File: src/rtl/mux16_rr_arbiter.sv
// ---------------------------------------------------------------------------
// mux16_rr_arbiter
// Round-robin arbiter that shares one mux16to1 datapath among 16 requesters.
// It picks one requester, drives the 4-bit mux select, holds a one-hot grant
// until release, and inserts a one-cycle gap between owners so the mux output
// can settle before the next owner uses it.
//
// Optional feature macro: ARB_TIMEOUT_EN
//   defined   : a grant is revoked after MAX_HOLD cycles and timeout pulses
//   undefined : a grant holds until done or the owner's req drops; timeout = 0
//
// Parameters
//   MAX_HOLD  maximum grant length in cycles (2..255), timeout build only
//
// Ports
//   clk      in   1   clock, rising edge
//   rst      in   1   synchronous active-high reset
//   req      in   16  level-sensitive request per channel
//   done     in   1   current owner releases the grant (1-cycle pulse)
//   sel      out  4   mux select, index of current/last owner
//   gnt      out  16  one-hot grant, zero when no owner
//   busy     out  1   high while granting or in the settle gap
//   timeout  out  1   1-cycle pulse when MAX_HOLD revokes a grant
// ---------------------------------------------------------------------------
module mux16_rr_arbiter #(
  parameter int unsigned MAX_HOLD = 8
) (
  input  logic        clk,
  input  logic        rst,
  input  logic [15:0] req,
  input  logic        done,
  output logic [3:0]  sel,
  output logic [15:0] gnt,
  output logic        busy,
  output logic        timeout
);

  localparam int unsigned N  = 16;
  localparam int unsigned SW = 4;
  localparam int unsigned CW = 8;

  // Reject out-of-range hold limits at elaboration.
  if (MAX_HOLD < 2 || MAX_HOLD > 255) begin : g_bad_max_hold
    $error("mux16_rr_arbiter: MAX_HOLD must be in 2..255");
  end

  typedef enum logic [1:0] {
    S_IDLE  = 2'd0,
    S_GRANT = 2'd1,
    S_GAP   = 2'd2
  } state_t;

  state_t          state_q, state_d;
  logic [N-1:0]    gnt_q,   gnt_d;
  logic [SW-1:0]   sel_q,   sel_d;
  logic [SW-1:0]   ptr_q,   ptr_d;
  logic            busy_q,  busy_d;

  logic            win_found_c;
  logic [SW-1:0]   win_idx_c;
  logic [SW-1:0]   cand_c;
  logic            hold_exp_c;
  logic            owner_req_c;

`ifdef ARB_TIMEOUT_EN
  logic [CW-1:0]   cnt_q, cnt_d;
  logic            timeout_q, timeout_d;

  // Last cycle the current owner is allowed to keep the grant.
  assign hold_exp_c = (cnt_q == CW'(MAX_HOLD - 1));
`else
  assign hold_exp_c = 1'b0;
`endif

  assign owner_req_c = req[sel_q];

  // Rotating priority search: first set request after ptr, wrapping mod 16.
  // The 4-bit sum wraps naturally, so i=16 lands back on ptr itself.
  always_comb begin
    win_found_c = 1'b0;
    win_idx_c   = '0;
    cand_c      = '0;
    for (int i = 1; i <= N; i++) begin
      cand_c = ptr_q + SW'(i);
      if (!win_found_c && req[cand_c]) begin
        win_found_c = 1'b1;
        win_idx_c   = cand_c;
      end
    end
  end

  // Next-state and next-output logic.
  always_comb begin
    state_d   = state_q;
    gnt_d     = gnt_q;
    sel_d     = sel_q;
    ptr_d     = ptr_q;
    busy_d    = busy_q;
`ifdef ARB_TIMEOUT_EN
    cnt_d     = cnt_q;
    timeout_d = 1'b0;
`endif

    unique case (state_q)
      S_IDLE: begin
        gnt_d  = '0;
        busy_d = 1'b0;
        if (win_found_c) begin
          state_d          = S_GRANT;
          gnt_d[win_idx_c] = 1'b1;
          sel_d            = win_idx_c;
          ptr_d            = win_idx_c;
          busy_d           = 1'b1;
`ifdef ARB_TIMEOUT_EN
          cnt_d            = '0;
`endif
        end
      end

      S_GRANT: begin
        // Other requesters are ignored here; only the owner can end the grant.
        if (done || !owner_req_c || hold_exp_c) begin
          state_d = S_GAP;
          gnt_d   = '0;
          busy_d  = 1'b1;
`ifdef ARB_TIMEOUT_EN
          // Only a pure hold-limit release is reported as a timeout.
          timeout_d = hold_exp_c && !done && owner_req_c;
`endif
        end
`ifdef ARB_TIMEOUT_EN
        if (cnt_q != {CW{1'b1}}) begin
          cnt_d = cnt_q + CW'(1);
        end
`endif
      end

      S_GAP: begin
        // Settle cycle: sel stays on the previous owner.
        state_d = S_IDLE;
        gnt_d   = '0;
        busy_d  = 1'b0;
      end

      default: begin
        state_d = S_IDLE;
        gnt_d   = '0;
        busy_d  = 1'b0;
      end
    endcase
  end

  // State and output registers; ptr resets to 15 so channel 0 is searched first.
  always_ff @(posedge clk) begin
    if (rst) begin
      state_q   <= S_IDLE;
      gnt_q     <= '0;
      sel_q     <= '0;
      ptr_q     <= SW'(N - 1);
      busy_q    <= 1'b0;
`ifdef ARB_TIMEOUT_EN
      cnt_q     <= '0;
      timeout_q <= 1'b0;
`endif
    end else begin
      state_q   <= state_d;
      gnt_q     <= gnt_d;
      sel_q     <= sel_d;
      ptr_q     <= ptr_d;
      busy_q    <= busy_d;
`ifdef ARB_TIMEOUT_EN
      cnt_q     <= cnt_d;
      timeout_q <= timeout_d;
`endif
    end
  end

  assign gnt  = gnt_q;
  assign sel  = sel_q;
  assign busy = busy_q;
`ifdef ARB_TIMEOUT_EN
  assign timeout = timeout_q;
`else
  assign timeout = 1'b0;
`endif

endmodule

File: config.mk
export PLATFORM = asap7
export DESIGN_NAME = mux16_rr_arbiter
export DESIGN_NICKNAME = d
export VERILOG_FILES = /design/src/rtl/mux16_rr_arbiter.sv
export SDC_FILE = /design/constraint.sdc
export NUM_CORES = 1
export LEC_CHECK = 0
export ABC_CLOCK_PERIOD_IN_PS = 830
export BUFFER_PORTS_ARGS = -buffer_cell BUFx2_ASAP7_75t_R
export CORE_UTILIZATION = 30
export CORNER = WC
export DETAILED_ROUTE_END_ITERATION = 6
export MAX_ROUTING_LAYER = M5
export PLACE_DENSITY = 0.52
export SYNTH_ARGS = -nofsm -noshare
export SYNTH_HDL_FRONTEND = slang
export SYNTH_SLANG_ARGS = --single-unit
File: constraint.sdc
# times in ps, capacitances in fF
create_clock -name clk -period 830 [get_ports clk]
set_clock_uncertainty 5 [all_clocks]
set_input_delay 83 -clock clk [delete_from_list [all_inputs] [get_ports clk]]
set_output_delay 83 -clock clk [all_outputs]
set_load 3 [all_outputs]
# == Word level (Yosys, flattened, before mapping) ==
# Cells that the tools add are included.
# classes
bitwise_logic,0
addsub,15
n_eq_ne,3
order_cmp,19
n_reduce_logical,36
n_shift,0
mul,0
mux,77
n_div,0
# ops
op,n
"less-than comparator 4 x 5 -> 1 bit, second input constant",18
binary-select mux 1 bit (select 4 bit),17
two-way mux 4 bit,16
two-way mux 1 bit,36
"adder 4 bit, second input constant",8
two-way mux 16 bit,2
one-hot mux 16 bit (2 select lines),1
"adder 4 x 3 -> 4 bit, second input constant",4
logical AND 1 bit,16
logical NOT 1 bit,16
"adder 4 x 2 -> 4 bit, second input constant",2
"adder 4 x 1 -> 4 bit, second input constant",1
demux 1 bit (select 4 bit),1
"greater-or-equal comparator 4 x 1 -> 1 bit, second input constant",1
two-way mux 2 bit,2
"inequality test 2 bit, second input constant",2
one-hot mux 2 bit (2 select lines),1
AND reduction 2 bit,2
"== test 2 x 1 -> 1 bit, second input constant",1
logical NOT 2 bit,1
one-hot mux 1 bit (2 select lines),1
logical OR 1 bit,1
# word_totals
wordCells,155
mem_count,0
register_bits,27
out_inout_bits,22
mem_bits_ro,0
ram_bits,0
in_bits,19
latch_bits,0

# == Longest topological paths before layout ==
# Gate-level depths: netlist of the first run.
# logic_depth
depth_word,55
ltp_mapped,16
mapped_depth_nobuf,11

# == Least setup slack after synthesis of the first run ==
# Ideal clock, no wire load.
# synth_path
path_type,register -> register
startpoint,reg ptr_q[1]
endpoint,"reg gnt_q[0], in the netlist gnt[0]"
setup_time_ps,27.3
required_ps,797.7
path_buffers,3
path_stages_with_launch,15
arrival_ps,724.6
path_slack_ps,73.1
period_less_slack_ps,756.9
cell_sequence,DFFHQNx1 > BUFx2 > OA21x2 > OR3x1 > OA33x2 > NAND2x1 > AOI211x1 > BUFx6f > OA211x2 > AO32x1 > OR4x1 > OR5x1 > NOR2x1 > AO32x1 > BUFx3
# synth_between
elab_chain_cells,55
elab_cells_between_ends,116
cone_classes,add/sub: 15; order compare: 2; mux: 68; reduce/logical: 31
# synth_lines
item,line_no,source
"start, declared",56,"logic [SW-1:0] ptr_q, ptr_d;"
"start signal, assigned",159,ptr_q <= SW'(N - 1);
"start signal, assigned",169,ptr_q <= ptr_d;
adder 4 x 1 -> 4 bit,84,cand_c = ptr_q + SW'(i);
binary-select mux 1 bit (select 4 bit),85,if (!win_found_c && req[cand_c]) begin
two-way mux 1 bit (not written as such),85,
two-way mux 1 bit,85,
logical NOT 1 bit,85,
logical AND 1 bit,85,
two-way mux 1 bit,85,
logical NOT 1 bit,85,
[39 not listed],n/a,
logical AND 1 bit,85,
two-way mux 4 bit,85,
less-than comparator 4 x 5 -> 1 bit (not written as such) / greater-or-equal comparator 4 x 1 -> 1 bit (equally long branches),110,gnt_d[win_idx_c] = 1'b1;
logical AND 1 bit (not written as such),110,
two-way mux 1 bit (not written as such),110,
demux 1 bit (select 4 bit),110,
two-way mux 16 bit *,108,if (win_found_c) begin
one-hot mux 16 bit (2 select lines) *,104,unique case (state_q)
"end signal, assigned",167,gnt_q <= gnt_d;
"end, declared",54,"logic [N-1:0] gnt_q, gnt_d;"
# Every way passes the cells marked *; elsewhere a longest branch is shown, timed or not. The select of a mux whose other input is x is not followed.
# A chain may end at the register's enable or synchronous reset.

# == Worst setup path after layout of the first run ==
# layout_path
startpoint,reg ptr_q[1]
endpoint,"reg gnt_q[4], in the netlist gnt[4]"
# Same word-level chain as after synthesis.

==> results.toml, run 1 <==
[yosys]
async_reset_ff_share_pct = 0
netlist_instances = 472
synth_flop_cell = "DFFHQNx1"
ys_ff_latch = 27
syn_area_um2 = 52.37
yosysWarnings = 1
ys_seq_area_share_pct = 15.03
syn_area_per_cell_um2 = 0.1110
synth_nets = 491
synth_cell_types = 44

[critical_path]
required_ps = 882
crit_arrival_ps = 872
worst-path-max-fanout = 23
r2r-start = "ptr_q[1]"
cp_common_cell = "AO32x1"
cp_slowest_stage_delay_ps = 121
worstPathCellList = "BUFx12f -> XOR2x1 -> OR3x1 -> OA33x2 -> NAND2x1 -> AOI211x1 -> BUFx3 -> AND3x2 -> AO32x1 -> OR5x1 -> OA211x2 -> NOR2x2 -> AO32x1"
path_buf_inv = 2
worstRegToRegCells = 13
startpoint_type = "flip-flop"
crit_type = "flip-flop to flip-flop"
crit_family = "compound AO/OA/AOI/OAI gates"
cp-startpoint = "ptr_q[1]"
cp_num_cells = 13
crit_slowest_cell = "DFFHQNx3"
worstSetupEndpointType = "flip-flop"

[floorplan]
die_h_um = 15.21
core_area_um2 = 170.8
start_util_pct = 30.67
ios = 41
die_area_um2 = 231.4
rows = 48
die_w_um = 15.21

[clocking]
clock_sinks = 27
cts_tree = "built"
htree_levels = 1
cts_buffer_depth = 2
cts.clk_slew.worst_paths_ps = 40
clk_latency_ps = 77
cts-buffers-inserted = 3
root_buffer = "BUFx4"
holdBufCountCts = 0

[detailed_routing]
via_count = 4591
totalWireLength_um = 1344
viasPerCell = 7.729
drc = 0
drt_iter0_drc = 171
dr.pass1.iters = 6
final_antenna_net_count = 0
wl_per_cell_um = 2.263

[timing]
timing.final.crit_share_pct = 98.71
report.final.slew_viol_count = 0
hold_viol = 0
fin_ws_ps = 10.67
setup_viol_count_final = 0
grt_setup_unrepaired = "yes"
max_slew_margin_pct = 38.43
timing.fmax_mhz = 1221
worstMarginPinSlew_ps = 197.0
fin_crit_ps = 819.3

[cells_and_area]
fin_nets = 518
stdcell_count = 594
nFillCells = 844
fin_util_pct = 33.05
diodes = 0
stdcell_area_um2 = 56.44
areaGrowthSynthToFinish_pct = 7.768
drive_gt1_share_pct = 37.75

[placement]
dp.cells = 584
portBuffers = 39
pre_cts_ws_ps = 5.220
placed_cell_area_um2 = 55.45
dp_hpwl_um = 1103
gp_congestion = 0.6675

[hold_path]
hold_path.class = "input pin to flip-flop"
min_delay_path_depth = 2
hp-start = "rst"

[global_routing]
grt_max_degree = 29
grtUsageTotal_pct = 8.805
grt_pass1_wl_um = 2030
gr-total-overflow = 0
grt_pass1_vias = 3977

[status]
outcome = "complete, no violations"

[job]
maxCapViolCount = 0
## sequential cells by signal, indices dropped and copies added (netlist names)
| name | count |
|---|---|
| ptr_q | 4 |
| sel | 4 |
| state_q | 2 |
| gnt | 16 |
| busy | 1 |
## placed cells by master, fill, tap and decap left out, drive strengths merged
cell type | netlist | final
AND2 | 29 | 29
AND3 | 27 | 27
AND4 | 13 | 14
AND5 | 1 | 1
AO21 | 29 | 29
AO211 | 2 | 2
AO22 | 8 | 8
AO221 | 5 | 5
AO31 | 4 | 4
AO32 | 20 | 20
AOI21 | 6 | 6
AOI211 | 4 | 4
AOI22 | 12 | 12
AOI221 | 1 | 1
BUF | 44 | 69
DFFHQN | 27 | 27
INV | 51 | 51
NAND2 | 41 | 41
NAND3 | 2 | 2
NOR2 | 23 | 23
NOR3 | 4 | 4
OA21 | 21 | 21
OA211 | 37 | 37
OA31 | 1 | 1
OA33 | 4 | 4
OAI21 | 4 | 4
OAI22 | 1 | 1
OR2 | 6 | 6
OR3 | 21 | 21
OR4 | 8 | 8
OR5 | 4 | 4
TIELO | 1 | 1
XNOR2 | 10 | 10
XOR2 | 1 | 1
## routing by layer
metal | wire (µm) | share of wire, % | GRT usage [%]
M2 | 539 | 40 | 16.31
M3 | 696 | 52 | 14.56
M4 | 88 | 6.5 | 0.8588
M5 | 19 | 1.4 | 0.6434
M6 | 0 | 0 | -
M7 | 0 | 0 | -
## per-stage QoR
step | TNS (ps) | hold WS (ps)
floorplan | 0 | 98.94
global placement | 0 | 89.03
detailed placement | 0 | 89.57
CTS | 0 | 43.96
global route | -28.68 | 44.37
finish | 0 | 45.37
## Yosys cell counts, drive strengths merged (10+ instances only)
master | count | area, µm²
NOR2 | 23 | 2.070
AND3 | 27 | 2.391
INV | 51 | 2.260
XNOR2 | 10 | 1.633
AO21 | 29 | 2.537
AND2 | 29 | 2.537
OR3 | 21 | 1.837
AOI22 | 12 | 1.750
BUF | 44 | 4.359
AND4 | 13 | 1.356
OA211 | 37 | 4.316
OA21 | 21 | 2.143
AO32 | 20 | 2.333
DFFHQN | 27 | 7.873
NAND2 | 41 | 3.587
## area by class of cell
cell class,count,area (µm²),area share [%]
inverter,51,2.260,4.004
tap,96,2.799,4.960
timing repair buffer,65,5.118,9.067
tie,1,0.04374,0.07750
sequential,27,7.902,14.00
multi-input combinational,350,37.94,67.22
clock buffer,4,0.3791,0.6717
## kinds of logic (layout without fill, tap and decap cells)
family	after synthesis	in the layout	share of synthesized area [%]
AO/OA/AOI/OAI	159	159	36.80
XOR/XNOR	11	11	3.452
other	1	1	0.08352
AND/OR/NAND/NOR	179	180	31.99
buffers and inverters	95	120	12.64
flip-flops	27	27	15.03
## final timing paths
kind / endpoint / slack (ps)
worst max-delay path: gnt[4] / 11
worst min-delay path: ptr_q[3] / 45
worst max register to register: gnt[4] / 11
worst min register to register: gnt[4] / 90
## repair_timing
| item | in CTS | in global routing |
|---|---|---|
| endpoints found under the hold margin | 0 | 0 |
| setup endpoints to repair | 0 | 17 |
| setup buffers | 0 | 5 |
| gates resized for setup | 0 | 2 |
Power of run 1 is left out: the tool's default activity adds up to more than one toggle a clock period on the data nets, which glitch-free logic cannot reach.
==> run 2, diff against run 1 <==
--- a/config.mk
+++ b/config.mk
@@ -13,4 +13,5 @@
 export MAX_ROUTING_LAYER = M5
 export PLACE_DENSITY = 0.52
+export RECOVER_POWER = 25
 export SYNTH_ARGS = -nofsm -noshare
 export SYNTH_HDL_FRONTEND = slang
==> constraint.sdc (replaced) <==
# times in ps, capacitances in fF
create_clock -name clk -period 830 [get_ports clk]
set_clock_uncertainty 5 [all_clocks]
set_input_delay 249 -clock clk [delete_from_list [all_inputs] [get_ports clk]]
set_output_delay 249 -clock clk [all_outputs]
set_load 3 [all_outputs]
==> results.toml, run 2 (synthesis gave the netlist of run 1 again) <==
[status]
outcome = "complete, no violations"

[clocking]
htree_levels = 1
clk_latency_ps = 79
clock_sinks = 27
cts_buffer_depth = 2
cts_tree = "built"
root_buffer = "BUFx4"
cts.clk_slew.worst_paths_ps = 43
cts-buffers-inserted = 3

[cells_and_area]
fin_nets = 587
stdcell_area_um2 = 62.66
layout_common_cells = "BUFx2, INVx1, NAND2x1"
drive_gt1_share_pct = 45.68
nFillCells = 880
largest_register_ffs = 16
areaGrowthSynthToFinish_pct = 19.66
diodes = 0
final_common_cell = "BUFx2"

[floorplan]
die_area_um2 = 231.4
rows = 48
ios = 41
die_w_um = 15.21
core_area_um2 = 170.8
start_util_pct = 30.67
die_h_um = 15.21

[critical_path]
cp-startpoint = "ptr_q[1]"
r2r-start = "ptr_q[1]"
r2r_slack_ps = 18
startpoint_type = "flip-flop"
crit_type = "flip-flop to flip-flop"
worstSetupEndpointType = "flip-flop"
crit_arrival_ps = 885
required_ps = 903
worst-path-max-fanout = 16

[global_routing]
grt_max_degree = 29
gr-total-overflow = 0
grtUsageTotal_pct = 9.167
grt_pass1_wl_um = 2131
grt_pass1_vias = 4324

[detailed_routing]
final_antenna_net_count = 0
via_count = 4755
drc = 0
wl_m3_um = 723
viasPerCell = 7.172
wl_m4_um = 80
drt_iter0_drc = 128
wl_per_cell_um = 2.094
dr.pass1.iters = 4
wl_m2_um = 554
totalWireLength_um = 1388

[placement]
dp_hpwl_um = 1162
gp_congestion = 0.6387
portBuffers = 39
placed_cell_area_um2 = 61.59

[hold_path]
hp-start = "gnt[6]"
hold_path.class = "flip-flop to flip-flop"

[job]
maxCapViolCount = 0

[timing]
grt_setup_unrepaired = "no"
worstMarginPinSlew_ps = 189.0
hold_viol = 0
report.final.slew_viol_count = 0
timing.final.crit_share_pct = 97.87
fin_crit_ps = 812.3
setup_viol_count_final = 0
fin_hold_ws_ps = 89.50
max_slew_margin_pct = 40.94
timing.fmax_mhz = 1231
-- run 2: metal layers --
layer	track usage [%]	up-vias	share of wire [%]
M1	-	1910	-
M2	16.50	2576	40
M3	15.38	239	52
M4	0.7214	30	5.8
M5	1.108	0	2.2
M6	-	0	0
M7	-	-	0
-- run 2: repair_timing --
| action | in CTS | in global routing |
|---|---|---|
| gates resized for setup | 0 | 3 |
| endpoints found under the hold margin | 0 | 0 |
| setup endpoints to repair | 0 | 15 |
| hold buffers | 0 | 0 |
| setup buffers | 0 | 1 |
-- run 2: worst max-delay path: stages (launching register included) --
cell and delay, ps:
DFFHQNx3 137, BUFx12f 47, XOR2x1 49, OR3x1 55
OA33x2 69, NAND2x1 28, AOI211x1 33, BUFx3 54
AND3x2 32, AO32x1 54, OR5x1 73, OA211x2 68
OR2x6 51, AO32x1 50
-- run 2: through the flow --
step	utilization, %	setup TNS (ps)	setup slack [ps]	std cells
final	36.70	0	17.65	663
after global routing	36.70	0	1.782	663
after CTS	36.50	0	9.412	661
after detailed placement	36.07	-901.7	-49.84	657
after global placement	36.07	-823.3	-44.82	657
after floorplan	-	-64.61	-6.873	472
-- run 2: layout make-up --
cell class | instances | area, µm² | area share [%]
clock buffers | 4 | 0.7436 | 1.187
inverters | 51 | 2.260 | 3.606
multi-input cells | 350 | 38.17 | 60.91
flip-flops and latches | 27 | 7.902 | 12.61
well taps | 96 | 2.799 | 4.467
tie cells | 1 | 0.04374 | 0.06980
repair buffers | 134 | 10.75 | 17.15
-- run 2: path summary, 6_finish.rpt --
kind,endpoint,cells past startpoint
setup / recovery,gnt[2],13
hold / removal,gnt[6],2
setup reg to reg,gnt[2],13
hold reg to reg,gnt[6],2
Power of run 2 is left out for the same reason.
